The PDK used here is IHP SG13G2 with a modified .lib file: the timing, capacitance and power values were changed, while the .lef, .gds and wire RC files are unchanged. All results below are for the modified .lib, and differ from what the original PDK gives.

===== src/rtl/hdlc_tx_frame_ctrl.sv =====
// HDLC transmit frame sequencer: picks idle, flag, payload, FCS or abort byte
// for each serializer request and drives the frame status flags.
module hdlc_tx_frame_ctrl #(
  parameter int          MAX_BYTES  = 126,
  parameter logic [7:0]  IDLE_BYTE  = 8'hFF,
  parameter logic [7:0]  FLAG_BYTE  = 8'h7E,
  parameter logic [7:0]  ABORT_BYTE = 8'hFE
) (
  input  logic        Clk,
  input  logic        Rst,
  input  logic        Tx_Enable,
  input  logic        Tx_AbortFrame,
  input  logic [7:0]  Tx_FrameSize,
  output logic [6:0]  Buf_RdAddr,
  input  logic [7:0]  Buf_RdData,
  output logic        Crc_Init,
  output logic        Crc_Update,
  output logic [7:0]  Crc_Byte,
  input  logic [15:0] Crc_Value,
  input  logic        Ser_Req,
  output logic        Ser_Load,
  output logic [7:0]  Ser_Byte,
  output logic        Ser_ZeroIns,
  output logic        Tx_ValidFrame,
  output logic        Tx_Done,
  output logic        Tx_AbortedTrans
);

  // state  | meaning
  // IDLE   | no frame, idle bytes on request
  // START  | opening flag pending
  // DATA   | payload bytes from buffer, CRC accumulating
  // FCS_LO | low CRC byte pending
  // FCS_HI | latched high CRC byte pending
  // END    | closing flag pending
  // ABORT  | abort pattern pending
  typedef enum logic [2:0] {
    IDLE, START, DATA, FCS_LO, FCS_HI, END, ABORT
  } state_t;

  state_t     state;
  logic [7:0] frame_size;
  logic [7:0] crc_hi;

  logic size_ok;
  logic abort_ok;
  logic last_byte;

  assign size_ok   = (Tx_FrameSize != 8'd0) && (Tx_FrameSize <= 8'(MAX_BYTES));
  assign abort_ok  = (state == START) || (state == DATA) || (state == FCS_LO) ||
                     (state == FCS_HI) || (state == END);
  assign last_byte = ({1'b0, Buf_RdAddr} == (frame_size - 8'd1));

  always_ff @(posedge Clk or negedge Rst) begin
    if (!Rst) begin
      state           <= IDLE;
      frame_size      <= 8'd0;
      crc_hi          <= 8'd0;
      Buf_RdAddr      <= 7'd0;
      Crc_Init        <= 1'b0;
      Crc_Update      <= 1'b0;
      Crc_Byte        <= 8'd0;
      Ser_Load        <= 1'b0;
      Ser_Byte        <= IDLE_BYTE;
      Ser_ZeroIns     <= 1'b0;
      Tx_ValidFrame   <= 1'b0;
      Tx_Done         <= 1'b1;
      Tx_AbortedTrans <= 1'b0;
    end else begin
      Ser_Load   <= 1'b0;
      Crc_Init   <= 1'b0;
      Crc_Update <= 1'b0;

      if ((state == IDLE) && Tx_Enable && size_ok) begin
        state           <= START;
        frame_size      <= Tx_FrameSize;
        Crc_Init        <= 1'b1;
        Buf_RdAddr      <= 7'd0;
        Tx_Done         <= 1'b0;
        Tx_AbortedTrans <= 1'b0;
        Tx_ValidFrame   <= 1'b1;
        // a request coinciding with the start still gets an idle byte
        if (Ser_Req) begin
          Ser_Load    <= 1'b1;
          Ser_Byte    <= IDLE_BYTE;
          Ser_ZeroIns <= 1'b0;
        end
      end else if (abort_ok && Tx_AbortFrame) begin
        Tx_AbortedTrans <= 1'b1;
        Tx_Done         <= 1'b1;
        if (Ser_Req) begin
          Ser_Load      <= 1'b1;
          Ser_Byte      <= ABORT_BYTE;
          Ser_ZeroIns   <= 1'b0;
          Tx_ValidFrame <= 1'b0;
          state         <= IDLE;
        end else begin
          state <= ABORT;
        end
      end else if (Ser_Req) begin
        Ser_Load <= 1'b1;
        case (state)
          START: begin
            Ser_Byte    <= FLAG_BYTE;
            Ser_ZeroIns <= 1'b0;
            state       <= DATA;
          end
          DATA: begin
            Ser_Byte    <= Buf_RdData;
            Ser_ZeroIns <= 1'b1;
            Crc_Update  <= 1'b1;
            Crc_Byte    <= Buf_RdData;
            // address parks on the last index so it never passes MAX_BYTES-1
            if (last_byte) begin
              Tx_Done <= 1'b1;
              state   <= FCS_LO;
            end else begin
              Buf_RdAddr <= Buf_RdAddr + 7'd1;
            end
          end
          FCS_LO: begin
            Ser_Byte    <= Crc_Value[7:0];
            Ser_ZeroIns <= 1'b1;
            crc_hi      <= Crc_Value[15:8];
            state       <= FCS_HI;
          end
          FCS_HI: begin
            Ser_Byte    <= crc_hi;
            Ser_ZeroIns <= 1'b1;
            state       <= END;
          end
          END: begin
            Ser_Byte      <= FLAG_BYTE;
            Ser_ZeroIns   <= 1'b0;
            Tx_ValidFrame <= 1'b0;
            state         <= IDLE;
          end
          ABORT: begin
            Ser_Byte      <= ABORT_BYTE;
            Ser_ZeroIns   <= 1'b0;
            Tx_ValidFrame <= 1'b0;
            state         <= IDLE;
          end
          default: begin
            Ser_Byte    <= IDLE_BYTE;
            Ser_ZeroIns <= 1'b0;
          end
        endcase
      end
    end
  end

endmodule


===== config.mk =====
export PLATFORM = ihp-sg13g2
export DESIGN_NAME = hdlc_tx_frame_ctrl
export DESIGN_NICKNAME = d
export VERILOG_FILES = /design/src/rtl/hdlc_tx_frame_ctrl.sv
export SDC_FILE = /design/constraint.sdc
export NUM_CORES = 1
export LEC_CHECK = 0
export ABC_CLOCK_PERIOD_IN_PS = 2300
export BUFFER_PORTS_ARGS = -buffer_cell sg13g2_buf_2
export CORE_ASPECT_RATIO = 0.7
export CORE_MARGIN = 24
export CORE_UTILIZATION = 50
export CTS_BUF_LIST = sg13g2_buf_16
export DETAILED_ROUTE_END_ITERATION = 10
export GPL_TIMING_DRIVEN = 0
export LIB_FILES = /design/modified/sg13g2_stdcell_typ_1p20V_25C.lib
export PLACE_DENSITY = 0.75
export SLEW_MARGIN = 40
export SYNTH_ARGS = -nofsm -noshare
export SYNTH_HDL_FRONTEND = slang
export SYNTH_SLANG_ARGS = --single-unit

===== constraint.sdc =====
create_clock -name Clk -period 2.3 [get_ports Clk]
set_input_delay 0.345 -clock Clk [delete_from_list [all_inputs] [get_ports Clk]]
set_output_delay 0.345 -clock Clk [all_outputs]
set_load 0.01 [all_outputs]

===== ihp-sg13g2_excerpts/config.mk =====
# From ihp-sg13g2/config.mk (excerpt)
# A value set with ?= is a default, which the design's own settings replace.
export DONT_USE_CELLS += \
sg13g2_lgcp_1 \
sg13g2_sighold \
sg13g2_slgcp_1 \
sg13g2_dfrbp_2
export CORE_MARGIN ?= 17.5
export PLACE_DENSITY ?= 0.65
export MIN_ROUTING_LAYER    ?= Metal2
export MAX_ROUTING_LAYER    ?= Metal5

===== ihp-sg13g2_excerpts/tech.lef =====
# From ihp-sg13g2/lef/sg13g2_tech.lef (excerpt)
LAYER Metal2
  TYPE ROUTING ;
  DIRECTION VERTICAL ;
  PITCH 0.48 ;
  WIDTH 0.20 ;
END Metal2
LAYER Metal3
  TYPE ROUTING ;
  DIRECTION HORIZONTAL ;
  PITCH 0.42 ;
  WIDTH 0.20 ;
END Metal3
LAYER Metal4
  TYPE ROUTING ;
  DIRECTION VERTICAL ;
  PITCH 0.48 ;
  WIDTH 0.20 ;
END Metal4
LAYER Metal5
  TYPE ROUTING ;
  DIRECTION HORIZONTAL ;
  PITCH 0.42 ;
  WIDTH 0.20 ;
END Metal5
# From ihp-sg13g2/lef/sg13g2_stdcell.lef (excerpt)
SITE CoreSite
  CLASS CORE ;
  SIZE 0.48 BY 3.78 ;
END CoreSite

===== ihp-sg13g2_excerpts/setRC.tcl =====
# From ihp-sg13g2/setRC.tcl (excerpt)
# kohm/um and pF/um, for estimates until the routed wires are extracted.
set_layer_rc -layer Metal2 -resistance 2.53519E-03 -capacitance 1.69121E-04
set_layer_rc -layer Metal3 -resistance 1.54329E-03 -capacitance 1.82832E-04
set_layer_rc -layer Metal4 -resistance 6.31424E-04 -capacitance 1.66454E-04
set_layer_rc -layer Metal5 -resistance 6.84051E-04 -capacitance 8.57431E-05
set_wire_rc -signal -resistance 2.07259E-03 -capacitance 1.73072E-04
set_wire_rc -clock -resistance 2.48603E-03 -capacitance 1.44812E-04

===== ihp-sg13g2_excerpts/modified/cells.lib =====
/* modified .lib: these are not the original PDK's values */
/* An excerpt, not the whole library; the values are the modified ones that the flow read. It holds,
   for a selection of cell families, the type with the most instances after synthesis of the first
   run. It also covers part of the worst setup path after layout of the first run. Delay tables are
   given for some arcs of that path, cut to the rows and columns near its slews and loads. Of an
   arc's conditions, only those that set its delay on the path are kept. Further tables are
   examples, with their first few index points only. Everything else is left out. */
/* /design/modified/sg13g2_stdcell_typ_1p20V_25C.lib (modified) */
library (sg13g2_stdcell_typ_1p20V_25C) {
  delay_model : table_lookup;
  capacitive_load_unit (1,pf);
  leakage_power_unit : "1pW";
  time_unit : "1ns";
  voltage_unit : "1V";
  input_threshold_pct_fall : 50;
  input_threshold_pct_rise : 50;
  nom_voltage : 1.2;
  output_threshold_pct_fall : 50;
  output_threshold_pct_rise : 50;
  slew_lower_threshold_pct_fall : 20;
  slew_lower_threshold_pct_rise : 20;
  slew_upper_threshold_pct_fall : 80;
  slew_upper_threshold_pct_rise : 80;
  power_lut_template (POWER_7x7ds1) {
    variable_1 : input_transition_time;
    variable_2 : total_output_net_capacitance;
  }
  lu_table_template (TIMING_DELAY_7x7ds1) {
    variable_1 : input_net_transition;
    variable_2 : total_output_net_capacitance;
  }
  power_lut_template (passive_POWER_7x1ds1) {
    variable_1 : input_transition_time;
  }
  cell (sg13g2_a21o_1) {
    area : 12.7008;
    pin (X) {
      direction : "output";
      function : "((A1*A2)+B1)";
      timing () {
        related_pin : "A2";
        timing_sense : positive_unate;
        timing_type : combinational;
        when : "!B1";
        cell_rise (TIMING_DELAY_7x7ds1) {
          index_1 ("0.0186, 0.0966");
          index_2 ("0.001, 0.0234, 0.039");
          values ( \
            "0.0804564, 0.147514, 0.189224", \
            "0.112015, 0.179476, 0.221183" \
          );
        }
      }
    }
    pin (A1) {
      direction : "input";
      capacitance : 0.00364156;
    }
    pin (A2) {
      direction : "input";
      capacitance : 0.00376184;
    }
    pin (B1) {
      direction : "input";
      capacitance : 0.00352638;
    }
  }
  cell (sg13g2_a22oi_1) {
    area : 10.8486;
    cell_leakage_power : 209.686;
    pin (Y) {
      direction : "output";
      function : "!((A1*A2)+(B1*B2))";
    }
    pin (A1) {
      direction : "input";
      capacitance : 0.00415884;
    }
    pin (A2) {
      direction : "input";
      capacitance : 0.00414822;
    }
    pin (B1) {
      direction : "input";
      capacitance : 0.00407075;
    }
    pin (B2) {
      direction : "input";
      capacitance : 0.00404062;
    }
  }
  cell (sg13g2_and2_1) {
    area : 9.072;
    cell_leakage_power : 275.22;
    pin (X) {
      direction : "output";
      function : "(A*B)";
      timing () {
        related_pin : "A";
        timing_sense : positive_unate;
        timing_type : combinational;
        cell_rise (TIMING_DELAY_7x7ds1) {
          index_1 ("0.0186, 0.0966, 0.174");
          index_2 ("0.001, 0.0234");
          values ( \
            "0.0563529, 0.11482", \
            "0.0837141, 0.143008", \
            "0.101669, 0.161666" \
          );
        }
      }
    }
    pin (A) {
      direction : "input";
      capacitance : 0.00264426;
    }
    pin (B) {
      direction : "input";
      capacitance : 0.00263756;
    }
  }
  cell (sg13g2_buf_1) {
    area : 7.2576;
    cell_leakage_power : 177.61;
    pin (X) {
      direction : "output";
      function : "A";
      timing () {
        related_pin : "A";
        timing_sense : positive_unate;
        timing_type : combinational;
        cell_rise (TIMING_DELAY_7x7ds1) {
          index_1 ("0.0186, 0.0966, 0.174");
          index_2 ("0.039, 0.0648, 0.108");
          values ( \
            "0.136646, 0.198504, 0.301833", \
            "0.165872, 0.227633, 0.331121", \
            "0.184335, 0.2462, 0.349549" \
          );
        }
        cell_fall (TIMING_DELAY_7x7ds1) {
          index_1 ("0.0186, 0.0966, 0.174");
          index_2 ("0.001, 0.0234, 0.039, 0.0648");
          values ( \
            "0.0453205, 0.0927863, 0.122786, 0.172144", \
            "0.0735139, 0.122237, 0.152293, 0.201691", \
            "0.0906621, 0.140579, 0.170729, 0.220259" \
          );
        }
      }
    }
    pin (A) {
      direction : "input";
      capacitance : 0.00271607;
    }
  }
  cell (sg13g2_dfrbpq_1) {
    area : 48.9888;
    cell_leakage_power : 1087.4;
    pin (Q) {
      direction : "output";
      function : "IQ";
      timing () {
        related_pin : "CLK";
        timing_sense : non_unate;
        timing_type : rising_edge;
        cell_rise (TIMING_DELAY_7x7ds1) {
          index_1 ("0.0186, 0.0966");
          index_2 ("0.001, 0.0234, 0.039");
          values ( \
            "0.115671, 0.163951, 0.196005", \
            "0.143473, 0.192179, 0.224319" \
          );
        }
      }
    }
    pin (CLK) {
      direction : "input";
      capacitance : 0.00268659;
      internal_power () {
        rise_power (passive_POWER_7x1ds1) {
          index_1 ("0.0186, 0.0966");
          values ( \
            "0.00983165, 0.00948784" \
          );
        }
      }
    }
    pin (D) {
      direction : "input";
      capacitance : 0.00137703;
    }
    pin (RESET_B) {
      direction : "input";
      capacitance : 0.00493406;
    }
    ff (IQ,IQN) {
      clear : "RESET_B'";
      clocked_on : "CLK";
      next_state : "D";
    }
  }
  cell (sg13g2_inv_1) {
    area : 5.4432;
    cell_leakage_power : 90.7246;
    pin (Y) {
      direction : "output";
      function : "!(A)";
      timing () {
        related_pin : "A";
        timing_sense : negative_unate;
        timing_type : combinational;
        cell_rise (TIMING_DELAY_7x7ds1) {
          index_1 ("0.0186, 0.0966");
          index_2 ("0.001, 0.0234, 0.039");
          values ( \
            "0.0150122, 0.0619747, 0.09354", \
            "0.0290784, 0.0929867, 0.12581" \
          );
        }
      }
    }
    pin (A) {
      direction : "input";
      capacitance : 0.00332624;
    }
  }
  cell (sg13g2_mux2_1) {
    area : 18.144;
    cell_leakage_power : 288.217;
    pin (X) {
      direction : "output";
      function : "(!S*A0)+(S*A1)";
      timing () {
        related_pin : "A0";
        timing_sense : positive_unate;
        timing_type : combinational;
        cell_rise (TIMING_DELAY_7x7ds1) {
          index_1 ("0.0186, 0.0966");
          index_2 ("0.001, 0.0234");
          values ( \
            "0.0723191, 0.136964", \
            "0.104828, 0.169777" \
          );
        }
      }
      internal_power () {
        related_pin : "S";
        rise_power (POWER_7x7ds1) {
          index_1 ("0.0186, 0.0966");
          index_2 ("0.001, 0.0234");
          values ( \
            "0.00762449, 0.00794419", \
            "0.00754776, 0.00785125" \
          );
        }
      }
    }
    pin (A0) {
      direction : "input";
      capacitance : 0.00261372;
    }
    pin (A1) {
      direction : "input";
      capacitance : 0.00271153;
    }
    pin (S) {
      direction : "input";
      capacitance : 0.00474729;
    }
  }
  cell (sg13g2_nand2_1) {
    area : 7.2576;
    cell_leakage_power : 108.057;
    pin (Y) {
      direction : "output";
      function : "!(A*B)";
      timing () {
        related_pin : "B";
        timing_sense : negative_unate;
        timing_type : combinational;
        cell_rise (TIMING_DELAY_7x7ds1) {
          index_1 ("0.0966, 0.174");
          index_2 ("0.001, 0.0234");
          values ( \
            "0.0454458, 0.116122", \
            "0.057366, 0.146247" \
          );
        }
      }
    }
    pin (A) {
      direction : "input";
      capacitance : 0.00277049;
    }
    pin (B) {
      direction : "input";
      capacitance : 0.002859;
    }
  }
  cell (sg13g2_nor2_1) {
    area : 7.2576;
    cell_leakage_power : 136.824;
    pin (Y) {
      direction : "output";
      function : "!(A+B)";
    }
    pin (A) {
      direction : "input";
      capacitance : 0.0040137;
    }
    pin (B) {
      direction : "input";
      capacitance : 0.00385316;
    }
  }
  cell (sg13g2_nor2b_1) {
    area : 9.072;
    pin (Y) {
      direction : "output";
      function : "!(A+!B_N)";
      timing () {
        related_pin : "B_N";
        timing_sense : positive_unate;
        timing_type : combinational;
        cell_rise (TIMING_DELAY_7x7ds1) {
          index_1 ("0.0966, 0.174, 0.3294");
          index_2 ("0.001, 0.0234, 0.039");
          values ( \
            "0.0738003, 0.165889, 0.228939", \
            "0.0888923, 0.181108, 0.244135", \
            "0.110362, 0.203135, 0.266309" \
          );
        }
      }
    }
    pin (A) {
      direction : "input";
      capacitance : 0.00385899;
    }
    pin (B_N) {
      direction : "input";
      capacitance : 0.00299103;
    }
  }
  cell (sg13g2_o21ai_1) {
    area : 9.072;
    cell_leakage_power : 140.57;
    pin (Y) {
      direction : "output";
      function : "!((A1+A2)*B1)";
      timing () {
        related_pin : "A1";
        timing_sense : negative_unate;
        timing_type : combinational;
        cell_rise (TIMING_DELAY_7x7ds1) {
          index_1 ("0.0186, 0.0966, 0.174");
          index_2 ("0.001, 0.0234, 0.039");
          values ( \
            "0.0648363, 0.216918, 0.321054", \
            "0.0924879, 0.248351, 0.352762", \
            "0.110467, 0.275252, 0.380045" \
          );
        }
      }
      internal_power () {
        related_pin : "B1";
        rise_power (POWER_7x7ds1) {
          index_1 ("0.0186, 0.0966, 0.174");
          index_2 ("0.001, 0.0234, 0.039");
          values ( \
            "0.00224398, 0.00292447, 0.00291437", \
            "0.00204077, 0.00261173, 0.00266336", \
            "0.00223724, 0.00242005, 0.00260073" \
          );
        }
      }
    }
    pin (A1) {
      direction : "input";
      capacitance : 0.00337155;
    }
    pin (A2) {
      direction : "input";
      capacitance : 0.0033406;
    }
    pin (B1) {
      direction : "input";
      capacitance : 0.00320963;
    }
  }
  cell (sg13g2_or4_1) {
    area : 14.5152;
    cell_leakage_power : 214.709;
    pin (X) {
      direction : "output";
      function : "(A+B+C+D)";
      timing () {
        related_pin : "A";
        timing_sense : positive_unate;
        timing_type : combinational;
        cell_rise (TIMING_DELAY_7x7ds1) {
          index_1 ("0.0186, 0.0966");
          index_2 ("0.001, 0.0234");
          values ( \
            "0.0857885, 0.174233", \
            "0.1405, 0.22875" \
          );
        }
      }
    }
    pin (A) {
      direction : "input";
      capacitance : 0.00364887;
    }
    pin (B) {
      direction : "input";
      capacitance : 0.00352098;
    }
    pin (C) {
      direction : "input";
      capacitance : 0.00347479;
    }
    pin (D) {
      direction : "input";
      capacitance : 0.00335903;
    }
  }
  cell (sg13g2_xnor2_1) {
    area : 14.5152;
    cell_leakage_power : 222.034;
    pin (Y) {
      direction : "output";
      function : "!(A^B)";
      timing () {
        related_pin : "A";
        timing_sense : non_unate;
        timing_type : combinational;
        cell_rise (TIMING_DELAY_7x7ds1) {
          index_1 ("0.0186, 0.0966, 0.174");
          index_2 ("0.001, 0.0234, 0.039");
          values ( \
            "0.0489565, 0.167773, 0.248712", \
            "0.073744, 0.196725, 0.277991", \
            "0.0891425, 0.22173, 0.303699" \
          );
        }
      }
    }
    pin (A) {
      direction : "input";
      capacitance : 0.0075332;
    }
    pin (B) {
      direction : "input";
      capacitance : 0.00681834;
    }
  }
}

# results with the modified .lib
# ---- Cells and area after synthesis of the first run, for the excerpt's cell types
# cell count total_area_um2
set synth_cell_usage {}
lappend synth_cell_usage {dfrbpq_1 49 2400.5}
lappend synth_cell_usage {o21ai_1 27 244.9}
lappend synth_cell_usage {nand2_1 27 196.0}
lappend synth_cell_usage {inv_1 27 147.0}
lappend synth_cell_usage {nor2_1 23 166.9}
lappend synth_cell_usage {mux2_1 20 362.9}
lappend synth_cell_usage {a22oi_1 13 141.0}
lappend synth_cell_usage {buf_1 11 79.8}
lappend synth_cell_usage {a21o_1 8 101.6}
lappend synth_cell_usage {or4_1 6 87.1}
lappend synth_cell_usage {and2_1 5 45.4}
lappend synth_cell_usage {nor2b_1 4 36.3}
lappend synth_cell_usage {xnor2_1 2 29.0}
lappend synth_cell_usage {{other types (20)} 86 958.0}
lappend synth_cell_usage {total 308 4996.4}

# ---- Slew, load and delay along the final worst setup path of the first run
# Loads are pin plus wire capacitance. Wire resistance can move a delay away from a plain table lookup.
dict set report layout_path_start {
  path_kind {register to register}
  launch_clk_at_ns 0.1428
}
# cell pins edges wire_delay_in_ns input_slew_ns fanout load_pF cell_delay_ns
set layout_path_arcs {}
lappend layout_path_arcs {dfrbpq_1 CLK->Q rise->rise 0.0000 0.0202 1 0.0055 0.1259}
lappend layout_path_arcs {buf_2 A->X rise->rise 0.0001 0.0246 3 0.0136 0.0673}
lappend layout_path_arcs {buf_1 A->X rise->rise 0.0001 0.0330 8 0.0412 0.1466}
lappend layout_path_arcs {nor2b_1 B_N->Y rise->rise 0.0010 0.1487 3 0.0140 0.1373}
lappend layout_path_arcs {buf_1 A->X rise->rise 0.0000 0.0953 8 0.0454 0.1803}
lappend layout_path_arcs {nand3_1 B->Y rise->fall 0.0006 0.1631 1 0.0033 0.0957}
lappend layout_path_arcs {buf_1 A->X fall->fall 0.0000 0.0595 2 0.0122 0.0840}
lappend layout_path_arcs {buf_1 A->X fall->fall 0.0002 0.0403 8 0.0360 0.1249}
lappend layout_path_arcs {buf_1 A->X fall->fall 0.0002 0.1005 3 0.0189 0.1132}
lappend layout_path_arcs {buf_1 A->X fall->fall 0.0001 0.0582 8 0.0583 0.1735}
lappend layout_path_arcs {nand2_1 B->Y fall->rise 0.0004 0.1586 1 0.0045 0.0682}
lappend layout_path_arcs {a21o_1 A2->X rise->rise 0.0000 0.0493 1 0.0046 0.1037}
lappend layout_path_arcs {nand4_1 D->Y rise->fall 0.0000 0.0353 1 0.0031 0.0917}
dict set report layout_path_end {
  t_arrival_ns 1.6578
  required_ns 2.3473
  slack_ns 0.6895
}

# results with the modified .lib
==> results of run 1 <==
## final timing paths
check,from,to,slack (ns),cells after the start
worst min register to register,frame_size[7]$_DFFE_PN0P_,frame_size[7]$_DFFE_PN0P_,0.22,2
min in group asynchronous,Rst,Tx_Done$_DFFE_PN1P_,0.44,2
worst max-delay path,state[1]$_DFFE_PN0P_,Buf_RdAddr[1]$_DFFE_PN0P_,0.69,12
worst min-delay path,frame_size[7]$_DFFE_PN0P_,frame_size[7]$_DFFE_PN0P_,0.22,2
worst max register to register,state[1]$_DFFE_PN0P_,Buf_RdAddr[1]$_DFFE_PN0P_,0.69,12
max in group asynchronous,Rst,Crc_Byte[4]$_DFFE_PN0P_,1.38,4
## cells by family (layout without fill, tap and decap cells)
kind of cell | count (synthesis) | in the layout
compound gates | 63 | 63
xor+xnor | 4 | 4
buf+inv | 42 | 149
flops | 49 | 49
mux | 23 | 23
simple gates | 127 | 127
## cell usage after synthesis (all sizes together), types with 4 or more instances
| library cell | instances |
|---|---|
| or3 | 5 |
| nor2b | 4 |
| inv | 27 |
| a22oi | 13 |
| or4 | 8 |
| nand2b | 9 |
| buf | 15 |
| o21ai | 27 |
| nand2 | 27 |
| and2 | 5 |
| nor3 | 11 |
| nand4 | 7 |
| mux2 | 23 |
| a21oi | 13 |
| nand3 | 7 |
| nor4 | 9 |
| dfrbpq | 49 |
| a21o | 8 |
| nor2 | 24 |
## area by class of cell
cell class	count	area share, %
Buffer	15	2.27
Clock buffer	9	6.56
Clock inverter	7	0.612
Inverter	27	2.36
Multi-Input combinational cell	217	37.1
Sequential cell	49	38.6
Timing Repair Buffer	91	12.5
## sequential cells by signal, indices dropped and copies added, names as in the netlist
| name | flops |
|---|---|
| Tx_Done | 1 |
| Tx_ValidFrame | 1 |
| Ser_Byte | 8 |
| frame_size | 8 |
| crc_hi | 8 |
| Ser_Load | 1 |
| Buf_RdAddr | 7 |
| Crc_Byte | 8 |
| Tx_AbortedTrans | 1 |
| state | 3 |
| Ser_ZeroIns | 1 |
| Crc_Init | 1 |
| Crc_Update | 1 |
## per-stage QoR
step | hold WS (ns) | area [sq um]
after global routing | 0.229 | 6220
after global placement | 0.212 | 5600
after CTS | 0.218 | 6220
after floorplan | 0.199 | 5000
after detailed placement | 0.213 | 5780
final | 0.216 | 6220
## worst register-to-register path, stage delays in order (launching register included)
cell,delay (ns)
dfrbpq_1,0.13
buf_2,0.07
buf_1,0.15
nor2b_1,0.14
buf_1,0.18
nand3_1,0.10
buf_1,0.08
buf_1,0.13
buf_1,0.11
buf_1,0.17
nand2_1,0.07
a21o_1,0.10
nand4_1,0.09
## cell usage in the layout (no fill, tap or decap)
cell,instances
xnor2_1,2
nor2b_1,4
o21ai_1,27
or3_1,4
nor2_2,1
buf_2,67
mux2_1,20
and3_1,3
or3_2,1
or2_1,3
a21o_1,8
a22oi_1,13
buf_1,36
a21oi_1,13
inv_1,34
nor3_1,11
nand3b_1,3
xor2_1,2
and2_1,5
nor4_1,9
nor2_1,23
nand3_1,7
a221oi_1,2
or4_1,6
dfrbpq_1,49
and4_1,2
mux2_2,3
buf_8,1
nand2b_1,9
buf_4,2
or4_2,2
nand4_1,7
buf_16,9
nand2_1,27
## per-layer routing
| layer | vias up | share of wire, % | global-route usage (%) |
|---|---|---|---|
| Metal5 | - | 0.29 | 0 |
| Metal4 | 4 | 2.8 | 0 |
| Metal3 | 79 | 50 | 12.6 |
| Metal2 | 1195 | 47 | 15.2 |
| Metal1 | 1330 | - | - |
## power by group through the flow
stage	Combinational (mW)	Sequential (mW)	Clock, mW
after floorplan	0.763	1.61	0
after global placement	1.15	1.62	0
after detailed placement	1.22	1.62	0
after CTS	1.23	1.62	0.913
after global routing	1.35	1.65	0.948
final	1.23	1.62	0.907
==> run metrics, run 1 <==
total track usage 6.90%; CORE AREA 0.00945 sq mm; unrepaired setup endpoints after global routing false; Ports 67; Die Ht 132 microns; overall power 3.76 mW; Die W 167 microns; Placed Cells 399; Internal 2.62 mW; crit end category flop; Fin Clk Skew approximately 0.0022 ns; synthesized cell area about 0.0050 sq mm; leakage power approximately 380 nW; ANT cells 0; pwr dens 604 mW/mm^2; Area Growth Syn to Fin 24.5%; Slew Viols, Final 0; # Taps 0; synth unique cells 33; WL Metal3 5.67 mm; # hold bufs at CTS 0; first-pass GRT wire length between 15 and 20 mm; CTS root buf buf_16; crit path DAT 1.66 ns; Finished Core Util between 60 and 70%; Layout fillers 484; maxcap violations 0; grt ovf 0; DRT iter0 DRCs 131; combinational share of power 32.8%; DIE AREA 0.0220 sq mm; Storage cell area between 0.002 and 0.0025 sq mm; CTS clk-pin slew, worst paths 0.02 ns; share of cells above drive strength 1 20.7%; Slowest Stage Delay on Critical Path roughly 0.18 ns; Initial Util between 50% and 60%; initial antenna violation count 0; Nets around 450; synthesized flop and latch total 49; Worst Path Buf+Inv 7; register area share after synthesis 48.0%; Flop pwr share 43.1%; Avg Synthesized Cell Area between 15 and 20 sq um; Setup violations, final 0; max-fanout violation count 0; Psw 1.14 mW; Slew headroom 86.0%; fin crit period 1.61 ns; vias per cell 6.28; worst vdd ir 6.06 mV; top_reg_cell synth dfrbpq_1; GP Congestion between 0.5 and 0.6; dpl hpwl between 9 and 10 mm; status complete, no violations; yosys warns 1; Least-Margin Pin Slew 0.351 ns; Synth top area share about half; post-synthesis instance total 308; Post-Syn Nets 345; XOR/XNOR share of the synthesized area 1.16%; critical path's most frequent cell buf_1; largest family of logic cells by synthesized area simple AND/OR/NAND/NOR gates; clock power share 24.1%; Max clock buf depth 2; Hold Vio Cnt, Final 0; final period utilization between 70% and 80%; mux contribution to synthesized area approximately 8.5%; Final ANT Viol Nets 0; area of the multi-input gates 0.00231 sq mm; fraction of the mapped netlist area in compound gates 12.7%; crit-path max FO 8; Fin Setup TNS 0 ns; via count 2,608; WP data required 2.35 ns; post-detailed-route wirelength per cell 27.2 microns; crit path kind reg -> reg; delay-heaviest family, CP buffers and inverters; Metal2 Routed Length 5.26 mm; Switching Fraction 30.4%; Setup Fix Bufs, Post-CTS 0; Clk Latency, worst-skew pair 0.14 ns; vias in the first global route 2,781; post-synthesis simple-gate area fraction about a quarter; Metal4 WL 316 microns; post-cts repair resize count 0; worst hold path type reg -> reg; DRC viols 0; Port Buf Inserts 66; Final WS setup 0.689 ns; final wirelength roughly 11 mm; crit-path cells buf_2, buf_1, nor2b_1, buf_1, nand3_1, buf_1, buf_1, buf_1, buf_1, nand2_1, a21o_1, nand4_1; H-tree levels 3; critical path launch point type flop; largest net degree at the start of global routing 9; Pre-Repair DR Iteration Count 4; non-filler cells in the finished layout 415; CTS tree done; Rows 21; CP max-delay cell buf_1; post-synth top area cell dfrbpq_1; Num CTS Buffers 9; Max Freq 621 MHz; largest cells by area after synthesis dfrbpq_1 (48%), mux2_1 (7.3%), o21ai_1 (4.9%); Setup WS pre-CTS 0.689 ns; clock tree sinks 49
(Power assumes the default switching activity.)
==> run 2, diff against run 1 <==
- ABC_CLOCK_PERIOD_IN_PS: 2300 -> 1300
- PLACE_DENSITY: 0.75 -> 0.78
- clock period: 2.3 -> 1.3 ns (I/O delays scaled with it)
# results with the modified .lib
==> run 2 against run 1 <==
Compared with the run above: the run now ends with negative setup slack unresolved; via count increased by 4.1%; non-clock buffer count up 11; fmax increased by 16%; largest power group unchanged; highest routed layer unchanged.
==> run metrics, run 2 (synthesis results as in run 1) <==
share of cells above drive strength 1 25.6%; Clk Latency, worst-skew pair 0.15 ns; Port Buf Inserts 66; initial antenna violation count 0; non-filler cells in the finished layout 426; crit end category flop; Hold Vio Cnt, Final 0; largest net degree at the start of global routing 9; critical path launch point type flop; Final ANT Viol Nets 0; logic depth of the worst register-to-register path 8; Pre-Repair DR Iteration Count 4; dpl hpwl 9.33 mm; Ports 67; DRT iter0 DRCs approximately 210; CTS root buf buf_16; final wirelength approximately 12 mm; Slew headroom 84.9%; Die W 167 microns; Slew Viols, Final 0; ANT cells 0; leakage power 379 nW; first-pass GRT wire length 18.2 mm; Max clock buf depth 2; Hold WS 0.142 ns; Reg2Reg Setup Slack -0.08 ns; crit path DAT around 1.4 ns; clock tree sinks 49; final period utilization 106%; Placed Cells 399; vias per cell 6.37; fin crit period 1.38 ns; DIE AREA about 0.022 sq mm; status complete, but fails checks; Max Freq 722 MHz; # hold bufs at CTS 0; vias in the first global route ~2,700; Design Area, Final 0.00644 sq mm; Area Growth Syn to Fin 29.0%; GP Congestion a little under 0.5; most frequent cells in the layout buf_2 (72), dfrbpq_1 (45), buf_1 (34); CTS tree done; Cell Area, Placed 0.00578 sq mm; most common cell after layout, fill and taps aside buf_2; total track usage 7.32%; worst vdd ir 14.4 mV; overall power 6.98 mW; # Taps 0; maxcap violations 0; Rows 21; Hold Crit Depth 1; failing checks negative setup slack; H-tree levels 3; Initial Util 52.9%; crit path kind reg -> reg; Fin Clk Skew 0.00723 ns; Fin Setup TNS -0.449 ns; Setup violations, final 8; Least-Margin Pin Slew 0.378 ns; crit-path max FO 8; Nets 458; worst hold path type in -> reg; CORE AREA 0.00945 sq mm; Final WS setup -0.0842 ns; max-fanout violation count 0; via count 2,715; Num CTS Buffers 9; pwr dens approximately 1100 mW/mm^2; DRC viols 0; CTS clk-pin slew, worst paths 0.02 ns; post-detailed-route wirelength per cell between 20 and 30 microns; unrepaired setup endpoints after global routing true; grt ovf 0; Die Ht approximately 130 microns; WP data required 1.36 ns
## run 2: path summary, 6_finish.rpt
path	startpoint	end
worst max-delay path	frame_size[2]$_DFFE_PN0P_	Buf_RdAddr[0]$_DFFE_PN0P_
worst min-delay path	Ser_Req	Ser_Load$_DFF_PN0_
worst max register to register	frame_size[2]$_DFFE_PN0P_	Buf_RdAddr[0]$_DFFE_PN0P_
worst min register to register	frame_size[7]$_DFFE_PN0P_	frame_size[7]$_DFFE_PN0P_
max in group asynchronous	Rst	Ser_Byte[1]$_DFFE_PN1P_
min in group asynchronous	Rst	Tx_Done$_DFFE_PN1P_
## run 2: per-layer routing
layer   up-vias  GRT usage (%)  wire [microns]
Metal3      116           12.2            5620
Metal5        -              0               5
Metal1     1359              -               -
Metal4        2          0.345             672
Metal2     1238           17.3            5750
## run 2: through the flow
step / setup slack, ns / util, %
CTS: -0.0924 / 67.7
finish: -0.0842 / 68.2
global route: -0.121 / 68.2
global placement: -0.102 / 59.2
floorplan: 0.00319 / -
detailed placement: -0.336 / 61.1
## run 2: area by class of cell
class | count | area, sq um
Fill cell | 430 | 3000
Sequential cell | 49 | 2410
Multi-Input combinational cell | 217 | 2330
Timing Repair Buffer | 103 | 973
Clock buffer | 9 | 408
Inverter | 27 | 149
Buffer | 14 | 136
Clock inverter | 7 | 38.1
## run 2: worst max-delay path: stages (launching register included)
cell	delay (ns)
dfrbpq_2	0.13
or3_2	0.27
or3_1	0.24
mux2_2	0.18
nor2_2	0.04
buf_8	0.07
buf_16	0.06
or4_2	0.28
nand3_1	0.04
## run 2: power breakdown
group,switching (mW),internal (mW)
combinational,1.33,1.16
clock,0.494,1.11
sequential,0.313,2.57
## run 2: repair_timing
item,4_1_cts,5_1_grt
setup endpoints to repair,28,16
pin swaps,14,8
endpoints found under the hold margin,0,0
resized for setup,24,10
setup buffers,9,3
==> run 3, diff against run 2 <==
- CTS_BUF_LIST: sg13g2_buf_16 -> sg13g2_buf_8
# results with the modified .lib
==> run 3 against run 2 <==
Compared with the run above: the flow still finishes with violations (negative setup slack); clock power shrank 40%; register-to-register slack improved by 0.02 ns; clock skew decreased by 0.0026 ns; sequential power is essentially flat; cell count rose by 0.47%; wire length down 0.90%; hold slack got worse by 0.0066 ns; combinational power hardly changed; utilization is 1.9 points lower; sequential cell count did not move; non-clock buffer count rose by 2; largest cell class unchanged.
==> run metrics, run 3 (synthesis results as in run 1) <==
status complete, but fails checks; failing checks negative setup slack; total track usage 7.25%; Setup WS pre-CTS -0.336 ns; DRC viols 0; Finished Core Util 66.3%; Slew Viols, Final 0; most frequent cells in the layout buf_2 (75), dfrbpq_1 (46), buf_1 (35); crit end category flop; DIE AREA around 0.022 sq mm; logic depth of the worst register-to-register path 8; Max clock buf depth 2; Nets 460; CTS clk-pin slew, worst paths 0.03 ns; Cell Area, Placed 0.00578 sq mm; Worst R2R End Buf_RdAddr[5]$_DFFE_PN0P_; R2R Path Start frame_size[0]$_DFFE_PN0P_; Fin Setup TNS -0.404 ns; Rows 21; crit-path max FO 8; Layout fillers 455; CTS root buf buf_8; Pre-Repair DR Iteration Count 4; Slew headroom 85.2%; ANT cells 0; Fin Clk Skew between 0.004 and 0.005 ns; Final ANT Viol Nets 0; clock tree sinks 49; critical path launch point type flop; grt ovf 0; Num CTS Buffers 9; Least-Margin Pin Slew 0.372 ns; worst vdd ir 16.2 mV; Port Buf Inserts 66; Placed Cells about 400; crit path DAT 1.43 ns; dpl hpwl ~9.3 mm; Initial Util approximately 53%; Clk Latency, worst-skew pair 0.16 ns; vias per cell 6.27; pwr dens 1010 mW/mm^2; Design Area, Final 0.00626 sq mm; CTS tree done; fin crit period 1.37 ns; unrepaired setup endpoints after global routing true; Setup violations, final 8; CORE AREA 0.00945 sq mm; Reg2Reg Setup Slack -0.07 ns; Worst Setup EP Buf_RdAddr[5]$_DFFE_PN0P_; # hold bufs at CTS 0; initial antenna violation count 0; maxcap violations 0; Final WS setup -0.0668 ns; area of the multi-input gates 0.00234 sq mm; first-pass GRT wire length 18.2 mm; Area Growth Syn to Fin 25.3%; DRT iter0 DRCs 182; # Taps 0; leakage power approximately 380 nW; via count 2,684; GP Congestion 0.495; largest net degree at the start of global routing 9; final wirelength 11.9 mm; non-filler cells in the finished layout between 400 and 500; H-tree levels 3; Ports 67; WP data required 1.36 ns; vias in the first global route between 2,000 and 3,000; Die Ht about 130 microns; Hold Vio Cnt, Final 0; most common cell after layout, fill and taps aside buf_2; Storage cell area around 0.0024 sq mm; worst hold path type in -> reg; final period utilization 105%; crit path kind reg -> reg; CP startpoint frame_size[0]$_DFFE_PN0P_; Die W 167 microns; max-fanout violation count 0; share of cells above drive strength 1 25.7%; Max Freq 732 MHz; post-detailed-route wirelength per cell 27.9 microns
==> run 3: cell count changes in the layout (fill, tap and decap cells not counted) <==
| cell | delta |
|---|---|
| buf_1 | +1 |
| nor4_1 | -1 |
| dfrbpq_1 | +1 |
| buf_16 | -9 |
| dfrbpq_2 | -1 |
| nor4_2 | +1 |
| buf_8 | +9 |
| buf_2 | +3 |
| buf_4 | -2 |
==> run 3: worst min path at each step <==
stage                                            to  cells past startpoint                 startpoint  slack, ns
after global placement    frame_size[7]$_DFFE_PN0P_                      2  frame_size[7]$_DFFE_PN0P_       0.21
after global routing             Ser_Load$_DFF_PN0_                      1                    Ser_Req       0.12
after CTS                        Ser_Load$_DFF_PN0_                      1                    Ser_Req       0.13
after detailed placement  frame_size[7]$_DFFE_PN0P_                      2  frame_size[7]$_DFFE_PN0P_       0.21
after floorplan           frame_size[7]$_DFFE_PN0P_                      2  frame_size[7]$_DFFE_PN0P_       0.20
final                            Ser_Load$_DFF_PN0_                      1                    Ser_Req       0.13
==> run 3: final cells by class <==
cell class | count | share of cell area, %
Buffer | 15 | 2.32
Clock buffer | 9 | 3.39
Clock inverter | 7 | 0.608
Inverter | 27 | 2.38
Multi-Input combinational cell | 217 | 37.4
Sequential cell | 49 | 38.4
Timing Repair Buffer | 104 | 15.5
==> run 3: worst max-delay path, cell delays in order (launching register included) <==
cell	delay, ns
dfrbpq_2	0.13
or3_2	0.26
or3_1	0.24
mux2_2	0.17
nor2_2	0.06
buf_8	0.08
buf_16	0.06
nor4_2	0.02
or4_1	0.24
==> run 3: what timing repair did <==
item,4_1_cts,5_1_grt
setup buffers,8,5
pin swaps,14,12
gates resized for setup,26,7
endpoints found under the setup margin,28,16
==> run 3: per-stage QoR <==
step	power [mW]	hold WS [ns]
finish	6.34	0.135
global route	6.68	0.122
CTS	6.25	0.129
detailed placement	5.05	0.214
global placement	4.89	0.210
floorplan	4.20	0.199
==> run 3: routing by layer <==
layer	track usage [%]	share of wire, %	vias up	routed length (microns)
Metal1	-	-	1363	-
Metal2	17.2	47	1207	5670
Metal3	12.2	47	112	5620
Metal4	0.183	5.5	2	654
Metal5	0	0.042	-	5
==> run 3: power breakdown <==
| part | internal [mW] | switching [mW] |
|---|---|---|
| Combinational | 1.16 | 1.35 |
| Clock | 0.570 | 0.400 |
| Sequential | 2.56 | 0.294 |
| Total | 4.30 | 2.04 |
